**src/rtl/sc_pkg.sv**
```systemverilog
// Shared types and helpers for the stochastic-computing Sobol multiplier.
package sc_pkg;

    typedef enum logic [1:0] {
        IDLE,
        RUN,
        DONE
    } sc_state_e;

    // Index of the lowest zero bit; 32 when every bit is set.
    function automatic int unsigned lowest_zero(input logic [31:0] idx);
        int unsigned c;
        c = 32;
        for (int i = 31; i >= 0; i--) begin
            if (!idx[i]) c = i;
        end
        return c;
    endfunction

    // Dimension-1 Sobol direction vector. Out-of-range c yields 0, so the
    // all-ones index at the end of a period leaves the sequence unchanged.
    function automatic logic [31:0] sobol_dir(input int unsigned c, input int unsigned log_len);
        if (c < log_len) return 32'd1 << (log_len - 1 - c);
        return 32'd0;
    endfunction

endpackage

```
**src/rtl/sc_sobol_seq_gen.sv**
```systemverilog
// Shared bit-index counter and Gray-code Sobol sequence generator.
module sc_sobol_seq_gen
    import sc_pkg::*;
#(
    parameter int LOG_LEN = 5
) (
    input  logic               clk,
    input  logic               rst_n,
    input  logic               clr,
    input  logic               step,
    output logic [LOG_LEN-1:0] idx,
    output logic [LOG_LEN-1:0] sob,
    output logic               last
);

    logic [LOG_LEN-1:0] idx_q, idx_d;
    logic [LOG_LEN-1:0] sob_q, sob_d;

    // Next index/Sobol point: clear on a new operation, advance one bit per step.
    always_comb begin
        idx_d = idx_q;
        sob_d = sob_q;
        if (clr) begin
            idx_d = '0;
            sob_d = '0;
        end else if (step) begin
            idx_d = idx_q + 1'b1;
            sob_d = sob_q ^ LOG_LEN'(sobol_dir(lowest_zero(32'(idx_q)), LOG_LEN));
        end
    end

    // Sequence state register.
    always_ff @(posedge clk or negedge rst_n) begin
        if (!rst_n) begin
            idx_q <= '0;
            sob_q <= '0;
        end else begin
            idx_q <= idx_d;
            sob_q <= sob_d;
        end
    end

    assign idx  = idx_q;
    assign sob  = sob_q;
    assign last = (idx_q == '1);

endmodule

```
**src/rtl/sc_sobol_mul_seq.sv**
```systemverilog
// Sequential multi-channel stochastic-computing multiplier.
// a-streams compare against a Gray-code Sobol sequence, b-streams against a
// ramp; the product is the ones count of a_bs & b_bs over 2^LOG_LEN cycles.
// Optional macro SC_BITSTREAM_OUT_EN exposes the per-cycle product bits.
module sc_sobol_mul_seq
    import sc_pkg::*;
#(
    parameter int LOG_LEN = 5,
    parameter int IN_W    = 6,
    parameter int NUM_CH  = 4
) (
    input  logic                          clk,
    input  logic                          rst_n,
    input  logic                          in_valid,
    output logic                          in_ready,
    input  logic [NUM_CH*IN_W-1:0]        a,
    input  logic [NUM_CH*IN_W-1:0]        b,
    output logic                          out_valid,
    input  logic                          out_ready,
    output logic [NUM_CH*(LOG_LEN+1)-1:0] prod
`ifdef SC_BITSTREAM_OUT_EN
    ,
    output logic                          bs_valid,
    output logic [NUM_CH-1:0]             bs_out
`endif
);

    localparam int PW = LOG_LEN + 1;

    sc_state_e state_q, state_d;
    logic accept, step, last;
    logic [LOG_LEN-1:0] idx, sob;
    logic [NUM_CH*IN_W-1:0] a_q, b_q;
    logic [NUM_CH-1:0][PW-1:0] acc_q, acc_d;
    logic [NUM_CH-1:0][PW-1:0] prod_q, prod_d;
    logic [NUM_CH-1:0] hit;

    sc_sobol_seq_gen #(.LOG_LEN(LOG_LEN)) u_seq (
        .clk   (clk),
        .rst_n (rst_n),
        .clr   (accept),
        .step  (step),
        .idx   (idx),
        .sob   (sob),
        .last  (last)
    );

    // FSM next state: accept in IDLE, one bit per RUN cycle, wait for consumer in DONE.
    always_comb begin
        state_d = state_q;
        accept  = 1'b0;
        step    = 1'b0;
        unique case (state_q)
            IDLE: if (in_valid) begin
                accept  = 1'b1;
                state_d = RUN;
            end
            RUN: begin
                step = 1'b1;
                if (last) state_d = DONE;
            end
            DONE: if (out_ready) state_d = IDLE;
            default: state_d = IDLE;
        endcase
    end

    // Product bits and accumulator/result next values for every channel.
    always_comb begin
        acc_d  = acc_q;
        prod_d = prod_q;
        hit    = '0;
        for (int k = 0; k < NUM_CH; k++) begin
            hit[k] = (a_q[k*IN_W +: IN_W] > IN_W'(sob)) && (b_q[k*IN_W +: IN_W] > IN_W'(idx));
            if (accept) acc_d[k] = '0;
            else if (step) acc_d[k] = acc_q[k] + PW'(hit[k]);
        end
        if (state_q == RUN && last) prod_d = acc_d;
    end

    // Control state and registered result.
    always_ff @(posedge clk or negedge rst_n) begin
        if (!rst_n) begin
            state_q <= IDLE;
            prod_q  <= '0;
        end else begin
            state_q <= state_d;
            prod_q  <= prod_d;
        end
    end

    // Operand latches and accumulators; always initialised by an accept before use.
    always_ff @(posedge clk) begin
        if (accept) begin
            a_q <= a;
            b_q <= b;
        end
        acc_q <= acc_d;
    end

    assign in_ready  = (state_q == IDLE);
    assign out_valid = (state_q == DONE);
    assign prod      = prod_q;

`ifdef SC_BITSTREAM_OUT_EN
    assign bs_valid = (state_q == RUN);
    assign bs_out   = (state_q == RUN) ? hit : '0;
`endif

endmodule
```
**config.mk**
```make
export PLATFORM = asap7
export DESIGN_NAME = sc_sobol_mul_seq
export DESIGN_NICKNAME = d
export VERILOG_FILES = /design/src/rtl/sc_pkg.sv /design/src/rtl/sc_sobol_seq_gen.sv /design/src/rtl/sc_sobol_mul_seq.sv
export SDC_FILE = /design/constraint.sdc
export NUM_CORES = 1
export LEC_CHECK = 0
export ABC_CLOCK_PERIOD_IN_PS = 541
export BUFFER_PORTS_ARGS = -buffer_cell BUFx2_ASAP7_75t_R
export CAP_MARGIN = 20
export CORE_ASPECT_RATIO = 0.75
export CORE_UTILIZATION = 40
export CORNER = TC
export CTS_BUF_LIST = BUFx8_ASAP7_75t_R
export CTS_CLUSTER_DIAMETER = 30
export DETAILED_ROUTE_END_ITERATION = 10
export PLACE_DENSITY = 0.65
export RECOVER_POWER = 100
export SLEW_MARGIN = 20
export SYNTH_ARGS = -nofsm -noshare
export SYNTH_HDL_FRONTEND = slang
export SYNTH_SLANG_ARGS = --single-unit
```
**constraint.sdc**
```tcl
# times in ps, capacitances in fF
create_clock -name clk -period 541 [get_ports clk]
set_input_delay 108.2 -clock clk [delete_from_list [all_inputs] [get_ports clk]]
set_output_delay 108.2 -clock clk [all_outputs]
set_load 0.5 [all_outputs]
```
; ---- After elaboration in Yosys (flattened, before gate mapping)
; Cells that the tools add are included.
[classes]
add_sub_neg = 6
n_lt_le_gt_ge = 9
eq_ne = 6
n_shift = 1
mux = 33
bitwise_logic = 1
reduce_logical = 8
[ops]
columns = op, n
row1 = 32-bit two-way mux, 2
row2 = 6-bit by 5-bit > comparator with 1-bit output, 8
row3 = 6-bit two-way mux, 8
row4 = 5-bit two-way mux, 8
row5 = "32-bit by 3-bit less-than comparator with 1-bit output, second input constant", 1
row6 = "1-bit by 32-bit left shift with 5-bit output, first input constant", 1
row7 = "3-bit by 32-bit subtractor with 32-bit output, first input constant", 1
row8 = 6-bit by 1-bit adder with 6-bit output, 4
row9 = 3-bit two-way mux, 4
row10 = 1-bit two-way mux, 7
row11 = 2-bit two-way mux, 3
row12 = 2-bit case mux with 3 select lines, 1
row13 = "5-bit by 1-bit adder with 5-bit output, second input constant", 1
row14 = "5-bit == test, second input constant", 1
row15 = 1-bit logical AND, 5
row16 = 5-bit bitwise XOR, 1
row17 = "2-bit inequality test, second input constant", 2
row18 = 3-bit AND reduction, 1
row19 = "2-bit by 1-bit == test with 1-bit output, second input constant", 1
row20 = "2-bit == test, second input constant", 1
row21 = 2-bit zero test, 1
row22 = "2-bit by 1-bit inequality test with 1-bit output, second input constant", 1
row23 = 2-bit nonzero test, 1
[word_totals]
regBits = 108
in_bits = 52
output_inout_bits = 26
elab_cells = 77

; ---- Logic depth before layout (Yosys ltp)
; Gate-level depths: netlist (run 1).
[depth]
ltp_word = 17
ltp_mapped = 7
mapped_depth_nobuf = 7

; ---- Modules after synthesis
; Synthesis (run 1) repeated with hierarchy kept, for this count alone.
[unflattened]
hier_cells = 527
area_unflattened_um2 = 75.612
[modules_own_cells]
columns = module, instances, cells_each, area_each_um2, seq_area_each_um2
row1 = sc_sobol_mul_seq, 1, 471, 67.345, 30.851
row2 = sc_sobol_seq_gen, 1, 56, 8.267, 3.791

; ---- Least setup slack after synthesis (run 1)
; OpenSTA, ideal clock, no wires.
[synth_path]
kind = register to register
startpoint = reg u_seq.idx_q[3], in the netlist u_seq.idx[3]
endpoint = reg prod_q, in the netlist prod[19]
setup_time_ps = 18.9
t_arrival_ps = 286.7
required_time_ps = 522.1
slack_ps = 235.4
path_stages_with_launch = 8
path_buffers = 0
synth_period_minus_slack_ps = 305.6
path_cell_list = DFFASRHQNx1 INVx5 OA22x2 OA211x2 OA21x2 AOI211x1 XNOR2x1 AO21x2
[synth_between]
elab_chain_len = 5
word_cells_on_any_way = 7
classes_between = add/sub (1) / order compare (1) / eq/ne (1) / mux (2) / reduce/logical (2)
[synth_rtl]
columns = item, line_no
row1 = "start, declared", sc_sobol_seq_gen.sv:16  ; logic [LOG_LEN-1:0] idx_q, idx_d;
row2 = "start signal, assigned", sc_sobol_seq_gen.sv:38  ; idx_q <= idx_d;
row3 = 6-bit by 5-bit > comparator with 1-bit output, sc_sobol_mul_seq.sv:73  ; hit[k] = (a_q[k*IN_W +: IN_W] > IN_W'(sob)) && (b_q[k*IN_W +: IN_W] > IN_W'(idx));
row4 = 1-bit logical AND, sc_sobol_mul_seq.sv:73
row5 = 6-bit by 1-bit adder with 6-bit output, sc_sobol_mul_seq.sv:75  ; else if (step) acc_d[k] = acc_q[k] + PW'(hit[k]);
row6 = 6-bit two-way mux, sc_sobol_mul_seq.sv:75
row7 = 6-bit two-way mux, sc_sobol_mul_seq.sv:74  ; if (accept) acc_d[k] = '0;
row8 = "end signal, assigned", sc_sobol_mul_seq.sv:87  ; prod_q <= prod_d;
row9 = "end, declared", sc_sobol_mul_seq.sv:35  ; logic [NUM_CH-1:0][PW-1:0] prod_q, prod_d;
; Several ways; a longest one is shown, not always the timed one.
; A chain may end at the register's enable or synchronous reset.

; ---- Final worst setup path (run 1)
; Same ends and word-level chain as after synthesis.

==> results of run 1 <==
[sequential cells by signal (all words and copies together) (netlist names)]
register,count
a_q,24
state_q,2
acc_q,24
u_seq.sob,5
b_q,24
u_seq.idx,5
prod,24
[cell usage after synthesis (2+ instances only)]
cell	instances	area, µm²
XNOR2x2	13	2.08
OR2x2	4	0.350
NAND2x1	11	0.962
AO21x1	74	6.47
AND4x1	6	0.612
DFFASRHQNx1	36	13.6
AO221x1	4	0.583
AND5x1	2	0.233
OA22x2	5	0.729
OR4x1	3	0.306
DFFHQNx1	72	21.0
AO21x2	2	0.204
NOR2x1	46	4.02
OAI22x1	5	0.729
OAI21x1	12	1.40
INVx1	54	2.36
AO22x1	2	0.262
NOR3x1	3	0.481
BUFx2	18	1.31
AO211x2	2	0.467
AND2x2	61	5.34
OA21x2	12	1.22
OA31x2	3	0.656
OR5x1	2	0.233
AND3x1	14	1.22
INVx4	2	0.175
OR3x1	12	1.05
OA211x2	14	1.63
AOI22x1	4	0.583
INVx2	5	0.292
XNOR2x1	5	0.875
AO31x2	7	1.63
[kinds of logic after synthesis]
kind of cell	after synthesis	share of synthesized area, %
adder cells (fa/ha/maj)	1	0.177
AO/OA/AOI/OAI	149	22.9
buffers and inverters	80	5.71
flip-flops	108	46.6
other	1	0.0589
AND/OR/NAND/NOR	166	20.3
XOR/XNOR	19	4.20
[cell type report]
type / instances / area, µm²
flip-flops and latches: 108 / 34.6
multi-input cells: 335 / 35.4
fillers: 914 / 96.4
repair buffers: 79 / 5.89
clock inverters: 6 / 0.773
tie cells: 36 / 1.57
well taps: 86 / 2.51
inverters: 62 / 2.87
clock buffers: 10 / 1.75
[cell usage in the layout, fill, tap and decap left out, types with 2 or more instances in the layout]
| cell | netlist | final |
|---|---|---|
| OR3x1 | 12 | 12 |
| INVx5 | 1 | 2 |
| AND2x2 | 61 | 61 |
| NOR2x1 | 46 | 46 |
| OAI22x1 | 5 | 5 |
| XNOR2x2 | 13 | 13 |
| AO31x2 | 7 | 7 |
| OR2x2 | 4 | 4 |
| AO211x2 | 2 | 2 |
| INVx4 | 2 | 4 |
| AO21x1 | 74 | 74 |
| NAND2x1 | 11 | 11 |
| BUFx2 | 18 | 78 |
| INVx1 | 54 | 55 |
| OA31x2 | 3 | 3 |
| AND3x1 | 14 | 14 |
| AND4x1 | 6 | 6 |
| AO221x1 | 4 | 4 |
| DFFASRHQNx1 | 36 | 36 |
| INVx2 | 5 | 5 |
| OR4x1 | 3 | 3 |
| OA21x2 | 12 | 12 |
| AOI22x1 | 4 | 4 |
| XNOR2x1 | 5 | 5 |
| OA22x2 | 5 | 5 |
| BUFx8 | 0 | 10 |
| AO22x1 | 2 | 2 |
| OA211x2 | 14 | 14 |
| OR5x1 | 2 | 2 |
| DFFHQNx1 | 72 | 72 |
| TIEHIx1 | 1 | 36 |
| NOR3x1 | 3 | 3 |
| OAI21x1 | 12 | 12 |
| AND5x1 | 2 | 2 |
| AO21x2 | 2 | 2 |
[stage by stage]
stage / hold WS [ps] / instances / instance area (µm²) / setup slack (ps)
floorplan: 55.1 / 559 / 75.8 / 235
global placement: 60.3 / 706 / 82.9 / 182
detailed placement: 61.0 / 706 / 82.9 / 177
CTS: 60.5 / 722 / 85.5 / 200
global route: 61.9 / 722 / 85.4 / 167
finish: 59.0 / 722 / 85.4 / 178
[power breakdown]
group          internal, mW  leakage, nW  switching (mW)
combinational         0.315         42.3           0.257
sequential            0.409         21.9          0.0960
clock                0.0692         3.07          0.0843
[worst max-delay path: stages, from the launching register on]
cell         delay [ps]
DFFASRHQNx1          79
INVx1                44
OA22x2               40
OA211x2              37
OA21x2               34
AOI211x1             46
XNOR2x1              36
AO21x2               25
[routing by layer]
metal	routed length, µm	GRT usage, %	share of wire [%]	vias to the layer above
M7	0	0	0	-
M6	0	0	0	0
M5	39	1.92	2.9	0
M4	102	2.93	7.5	40
M3	588	12.4	43	183
M2	627	16.8	46	2561
M1	-	-	-	1932
[path summary, 6_finish.rpt]
| kind | startpoint | to | slack, ps | depth (start not counted) |
|---|---|---|---|---|
| worst max-delay path | u_seq.idx[3] | prod[19] | 178 | 7 |
| max in group asynchronous | rst_n | u_seq.idx[3] | 429 | 1 |
| worst max register to register | u_seq.idx[3] | prod[19] | 178 | 7 |
| worst min register to register | prod[18] | prod[18] | 59 | 1 |
| worst min-delay path | prod[18] | prod[18] | 59 | 1 |
| min in group asynchronous | rst_n | prod[5] | 79 | 1 |
==> reports/results.ini, run 1 <==
[run_status]
status=finished, final reports clean

[final_layout]
drive_gt1_share_pct=36.2
area_growth_pct=14.9
diodes=0
fin_util_pct=47.0
nets=683

[flow_run]
cap_violations=0

[drt]
drt_iter0_drc=99
num_vias=4716
viasPerCell=6.53
firstDrtPassIters=2
drc_errors=0
final_antenna_net_count=0
routed_wirelength_um=1360
avgRoutedWirePerCell_um=1.88

[setup_path]
critPathRequiredTime_ps=579
end_kind=flop
start_kind=flop
crit_fanout=10
critPathKind=flop to flop
arrival_ps=401

[floorplan]
die-area_um2=245
start_util_pct=40.9
fp.dieH_um=13.8
core_area_um2=182
rows=43
die_x_um=17.7
io_pins=78

[sta]
rsz0062_at_grt=no
finalHoldViolCount=0
slew_violations=0
fmax_ghz=2.76
max-slew-margin-rel_pct=31.0
max_slew.worst_pin.slew_ps=221
period_share_pct=67.1
finClkSkew_ps=3.47
setup_violations=0
tns_ps=0
fin_crit_ps=363

[logic_synthesis]
async_flop_share_pct=33.3
synth_seq_area_share_pct=46.6
ys_ff_latch=108
yosysWarnings=1
synth_cell_types=41
syn_inst=524
syn_area_per_cell_um2=0.142
syn_area_um2=74.3
synth_ff_type=DFFHQNx1

[power_and_ir_drop]
irDropWorstVdd_v=0.00486
p_leak_nw=67.2
power.density_nw_per_um2=14400
power_mw=1.23

[placed_design]
portBuffers=77
dp_hpwl_um=991
gp_congestion=0.542

[clocking]
hold_buffers=0
clockBufferDepth=2
insertion_delay_ps=56
root_buffer=BUFx8
h-tree-depth=3
post-cts-setup-buffers=0
cts.clk_slew.worst_paths_ps=20
cts_buffers=9
cts_resized=0
cts_tree=built
clock-sinks=108

[grt]
groute.usage.overall_pct=6.90
overflow=0
grt_max_degree=80
grt_pass1_vias=4633
grt_pass1_wl_um=2200

[hold_path]
min_path_type=flop to flop

(Power assumes the default switching activity.)
==> inputs of run 2 (changes only) <==
- ABC_CLOCK_PERIOD_IN_PS: 541 -> 379
- clock period: 541 -> 379 ps (I/O delays scaled with it)
==> reports/results.ini, run 2 (synthesis gave the netlist of run 1 again) <==
[floorplan]
io_pins=78  ; unchanged
start_util_pct=40.9  ; unchanged
die_x_um=17.7  ; unchanged
core_area_um2=182  ; unchanged
rows=43  ; unchanged
die-area_um2=245  ; unchanged
fp.dieH_um=13.8  ; unchanged

[drt]
drc_errors=0  ; unchanged
final_antenna_net_count=0  ; unchanged
num_vias=4765  ; was 4716
viasPerCell=6.56  ; was 6.53
avgRoutedWirePerCell_um=1.85  ; was 1.88 µm
firstDrtPassIters=4  ; was 2
routed_wirelength_um=1340  ; was 1360 µm
drt_iter0_drc=110  ; was 99

[clocking]
cts_resized=0  ; unchanged
cts_tree=built  ; unchanged
insertion_delay_ps=57  ; was 56 ps
hold_buffers=0  ; unchanged
cts.clk_slew.worst_paths_ps=20  ; about the same
root_buffer=BUFx8  ; unchanged
post-cts-setup-buffers=0  ; unchanged
h-tree-depth=3  ; unchanged
clockBufferDepth=2  ; unchanged
clock-sinks=108  ; unchanged
cts_buffers=9  ; unchanged

[grt]
grt_pass1_vias=4517  ; was 4633
grt_max_degree=70  ; was 80
groute.usage.overall_pct=6.81  ; was 6.90%
grt_pass1_wl_um=2170  ; was 2200 µm
overflow=0  ; unchanged

[setup_path]
path_cells=INVx1 -> OA22x2 -> OA211x2 -> OA21x2 -> AOI211x1 -> XNOR2x1 -> AO21x2  ; unchanged
end_kind=flop  ; unchanged
max_stage_delay_ps=77  ; was 79 ps
critPathRequiredTime_ps=418  ; was 579 ps
start_kind=flop  ; unchanged
cp_top_family=compound AO/OA/AOI/OAI gates  ; unchanged
arrival_ps=384  ; was 401 ps
crit_fanout=10  ; unchanged
cpMaxStageDelayCell=DFFASRHQNx1  ; unchanged
critPathKind=flop to flop  ; unchanged
cp_num_buf_inv=1  ; unchanged

[flow_run]
cap_violations=0  ; unchanged

[power_and_ir_drop]
p_leak_nw=68.0  ; was 67.2 nW
irDropWorstVdd_v=0.00653  ; was 0.00486 V
power.density_nw_per_um2=20500  ; was 14400 nW/µm²
power_mw=1.75  ; was 1.23 mW

[run_status]
status=finished, final reports clean  ; unchanged

[hold_path]
min_path_type=primary input to flop  ; was flop to flop

[sta]
fin_crit_ps=345  ; was 363 ps
finClkSkew_ps=4.27  ; was 3.47 ps
finalHoldViolCount=0  ; unchanged
rsz0062_at_grt=no  ; unchanged
fmax_ghz=2.90  ; was 2.76 GHz
period_share_pct=91.0  ; was 67.1%
setup_violations=0  ; unchanged
tns_ps=0  ; unchanged
max_slew.worst_pin.slew_ps=167  ; was 221 ps
max-slew-margin-rel_pct=47.8  ; was 31.0%
slew_violations=0  ; unchanged

[placed_design]
portBuffers=77  ; unchanged
gp_congestion=0.549  ; was 0.542
dp_hpwl_um=1010  ; was 991 µm

[final_layout]
fillers=935  ; was 914
diodes=0  ; unchanged
multi_input_area_um2=35.4  ; unchanged
layout_commonest_cell=BUFx2  ; unchanged
drive_gt1_share_pct=36.1  ; was 36.2%
regArea_um2=34.6  ; unchanged
area_growth_pct=15.0  ; was 14.9%
final_cell_mix=79 x BUFx2, 74 x AO21x1, 72 x DFFHQNx1  ; was 78 x BUFx2, 74 x AO21x1, 72 x DFFHQNx1
nets=687  ; was 683

-- run 2: worst register-to-register path, stage by stage, from the launching register on --
cell,delay [ps]
DFFASRHQNx1,77
INVx1,41
OA22x2,39
OA211x2,37
OA21x2,34
AOI211x1,42
XNOR2x1,34
AO21x2,24
-- run 2: stage by stage --
stage          utilization [%]  cells  hold WS, ps  instance area [µm²]  worst slack, ps
2_1_floorplan                -    559         54.6                 75.8             73.4
3_3_place_gp              45.8    710         58.7                 83.4             62.4
3_5_place_dp              45.8    710         59.2                 83.4             59.1
4_1_cts                   47.1    726         35.4                 85.6             51.2
5_1_grt                   47.0    726         34.0                 85.5             23.5
6_report                  47.0    726         38.0                 85.5             34.1
-- run 2: layer usage --
metal	vias up	wire (µm)	global-route usage, %
M4	46	116	2.94
M3	219	570	12.0
M1	1940	-	-
M6	0	0	0
M2	2560	621	16.9
M7	-	0	0
M5	0	35	1.80
-- run 2: worst paths after layout --
| check | startpoint | to | slack, ps | cells after the start |
|---|---|---|---|---|
| min reg2reg | prod[18] | prod[18] | 57 | 1 |
| min | b[9] | b_q[9] | 38 | 2 |
| max reg2reg | u_seq.idx[3] | prod[19] | 34 | 7 |
| min in group asynchronous | rst_n | prod[3] | 46 | 1 |
| max in group asynchronous | rst_n | u_seq.sob[1] | 296 | 1 |
| max | u_seq.idx[3] | prod[19] | 34 | 7 |
-- run 2: final cells by class --
cell class | instances | area share (%)
Tap cell | 86 | 2.93
Clock buffer | 10 | 2.05
Timing Repair Buffer | 83 | 7.35
Inverter | 62 | 3.34
Sequential cell | 108 | 40.5
Clock inverter | 6 | 0.580
Multi-Input combinational cell | 335 | 41.4
Tie cell | 36 | 1.84
-- run 2: report_power, final --
part / internal (mW) / switching (mW)
clock: 0.0974 / 0.117
sequential: 0.584 / 0.139
combinational: 0.450 / 0.362
==> inputs of run 3 (changes only) <==
- CELL_PAD_IN_SITES_DETAIL_PLACEMENT: unset -> 1
- CELL_PAD_IN_SITES_GLOBAL_PLACEMENT: unset -> 1
- PLACE_DENSITY: 0.65 -> 0.76
==> reports/results.ini, run 3 (synthesis gave the netlist of run 1 again) <==
[run_status]
status=finished, final reports clean  ; unchanged

[floorplan]
io_pins=78  ; unchanged
core_area_um2=182  ; unchanged
die-area_um2=245  ; unchanged
fp.dieH_um=13.8  ; unchanged
die_x_um=17.7  ; unchanged
start_util_pct=40.9  ; unchanged
rows=43  ; unchanged

[power_and_ir_drop]
power.density_nw_per_um2=20600  ; was 20500 nW/µm²
irDropWorstVdd_v=0.00680  ; was 0.00653 V
p_leak_nw=67.4  ; was 68.0 nW

[flow_run]
cap_violations=0  ; unchanged

[drt]
drc_errors=0  ; unchanged
avgRoutedWirePerCell_um=2.00  ; was 1.85 µm
drt_iter0_drc=125  ; was 110
final_antenna_net_count=0  ; unchanged
routed_wirelength_um=1450  ; was 1340 µm
num_vias=4850  ; was 4765
viasPerCell=6.68  ; was 6.56
firstDrtPassIters=3  ; was 4

[sta]
tns_ps=0  ; unchanged
whs_ps=37.1  ; was 38.0 ps
fmax_ghz=2.98  ; was 2.90 GHz
setup_violations=0  ; unchanged
finalHoldViolCount=0  ; unchanged
period_share_pct=88.5  ; was 91.0%
finClkSkew_ps=5.28  ; was 4.27 ps
fin_crit_ps=335  ; was 345 ps
rsz0062_at_grt=no  ; unchanged
setup_slack_ps=43.6  ; was 34.1 ps
max-slew-margin-rel_pct=42.4  ; was 47.8%
slew_violations=0  ; unchanged
max_slew.worst_pin.slew_ps=184  ; was 167 ps

[placed_design]
dp_hpwl_um=1080  ; was 1010 µm
dp_slack_ps=50.7  ; was 59.1 ps
portBuffers=77  ; unchanged
dp.cells=710  ; unchanged
gp_congestion=0.549  ; about the same

[clocking]
clockBufferDepth=2  ; unchanged
h-tree-depth=3  ; unchanged
cts_tree=built  ; unchanged
cts_resized=0  ; unchanged
insertion_delay_ps=58  ; was 57 ps
clock-sinks=108  ; unchanged
cts_buffers=9  ; unchanged
root_buffer=BUFx8  ; unchanged
cts.clk_slew.worst_paths_ps=20  ; about the same
hold_buffers=0  ; unchanged
post-cts-setup-buffers=0  ; unchanged

[final_layout]
fillers=1164  ; was 935
fin_util_pct=47.0  ; about the same
nets=687  ; unchanged
area_growth_pct=14.9  ; was 15.0%
layout_commonest_cell=BUFx2  ; unchanged
diodes=0  ; unchanged
instances_no_fill=726  ; unchanged
final_cell_mix=82 x BUFx2, 74 x AO21x1, 72 x DFFHQNx1  ; was 79 x BUFx2, 74 x AO21x1, 72 x DFFHQNx1
drive_gt1_share_pct=36.4  ; was 36.1%

[hold_path]
min_path_type=primary input to flop  ; unchanged

[grt]
overflow=0  ; unchanged
grt_max_degree=44  ; was 70
groute.usage.overall_pct=7.38  ; was 6.81%
grt_pass1_vias=4895  ; was 4517
grt_pass1_wl_um=2360  ; was 2170 µm

[setup_path]
critPathKind=flop to flop  ; unchanged
critPathRequiredTime_ps=418  ; about the same
arrival_ps=374  ; was 384 ps
start_kind=flop  ; unchanged
crit_fanout=10  ; unchanged
end_kind=flop  ; unchanged

-- run 3: cell types whose count changed in the layout (fill, tap and decap cells not counted), sizes merged --
cell	previous run	this run
BUF	93	94
INV	68	67
-- run 3: path summary, 6_finish.rpt --
kind                                endpoint  cells after the start  slack, ps          from
max in group asynchronous       u_seq.sob[2]                      1        296         rst_n
worst min-delay path                  b_q[9]                      2         37          b[9]
worst min register to register      prod[18]                      1         58      prod[18]
worst max-delay path                prod[19]                      7         44  u_seq.idx[3]
min in group asynchronous            prod[5]                      1         48         rst_n
worst max register to register      prod[19]                      7         44  u_seq.idx[3]
-- run 3: routing by layer --
layer  vias to the layer above  part of all wire (%)  routed length [µm]  GRT usage (%)
M5                           0                   2.2                  32           1.57
M1                        1940                     -                   -              -
M3                         204                    47                 681           14.2
M7                           -                     0                   0              0
M6                           0                     0                   0              0
M4                          36                   7.9                 114           2.94
M2                        2670                    43                 621           17.5
-- run 3: report_power, final --
group          internal (mW)  switching, mW
Clock                  0.103          0.112
Sequential             0.584          0.140
Combinational          0.450          0.369
Total                   1.14          0.621
-- run 3: layout make-up --
cell class / instances / area (µm²) / share of cell area [%]
clock buffers: 11 / 1.92 / 2.25
clock inverters: 5 / 0.335 / 0.393
inverters: 62 / 2.93 / 3.43
multi-input cells: 335 / 35.4 / 41.5
flip-flops and latches: 108 / 34.6 / 40.6
well taps: 86 / 2.51 / 2.94
tie cells: 36 / 1.57 / 1.84
repair buffers: 83 / 6.07 / 7.11
-- run 3: worst max-delay path, stage by stage, from the launching register on --
cell         delay, ps
DFFASRHQNx1         88
INVx5               22
OA22x2              31
OA211x2             36
OA21x2              35
AOI211x1            43
XNOR2x1             34
AO21x2              24
-- run 3: metrics by stage --
| stage | total power, mW | instance area (µm²) |
|---|---|---|
| after floorplan | 1.43 | 75.8 |
| after global placement | 1.54 | 83.4 |
| after detailed placement | 1.56 | 83.4 |
| after CTS | 1.77 | 85.6 |
| after global routing | 1.83 | 85.4 |
| final | 1.76 | 85.4 |
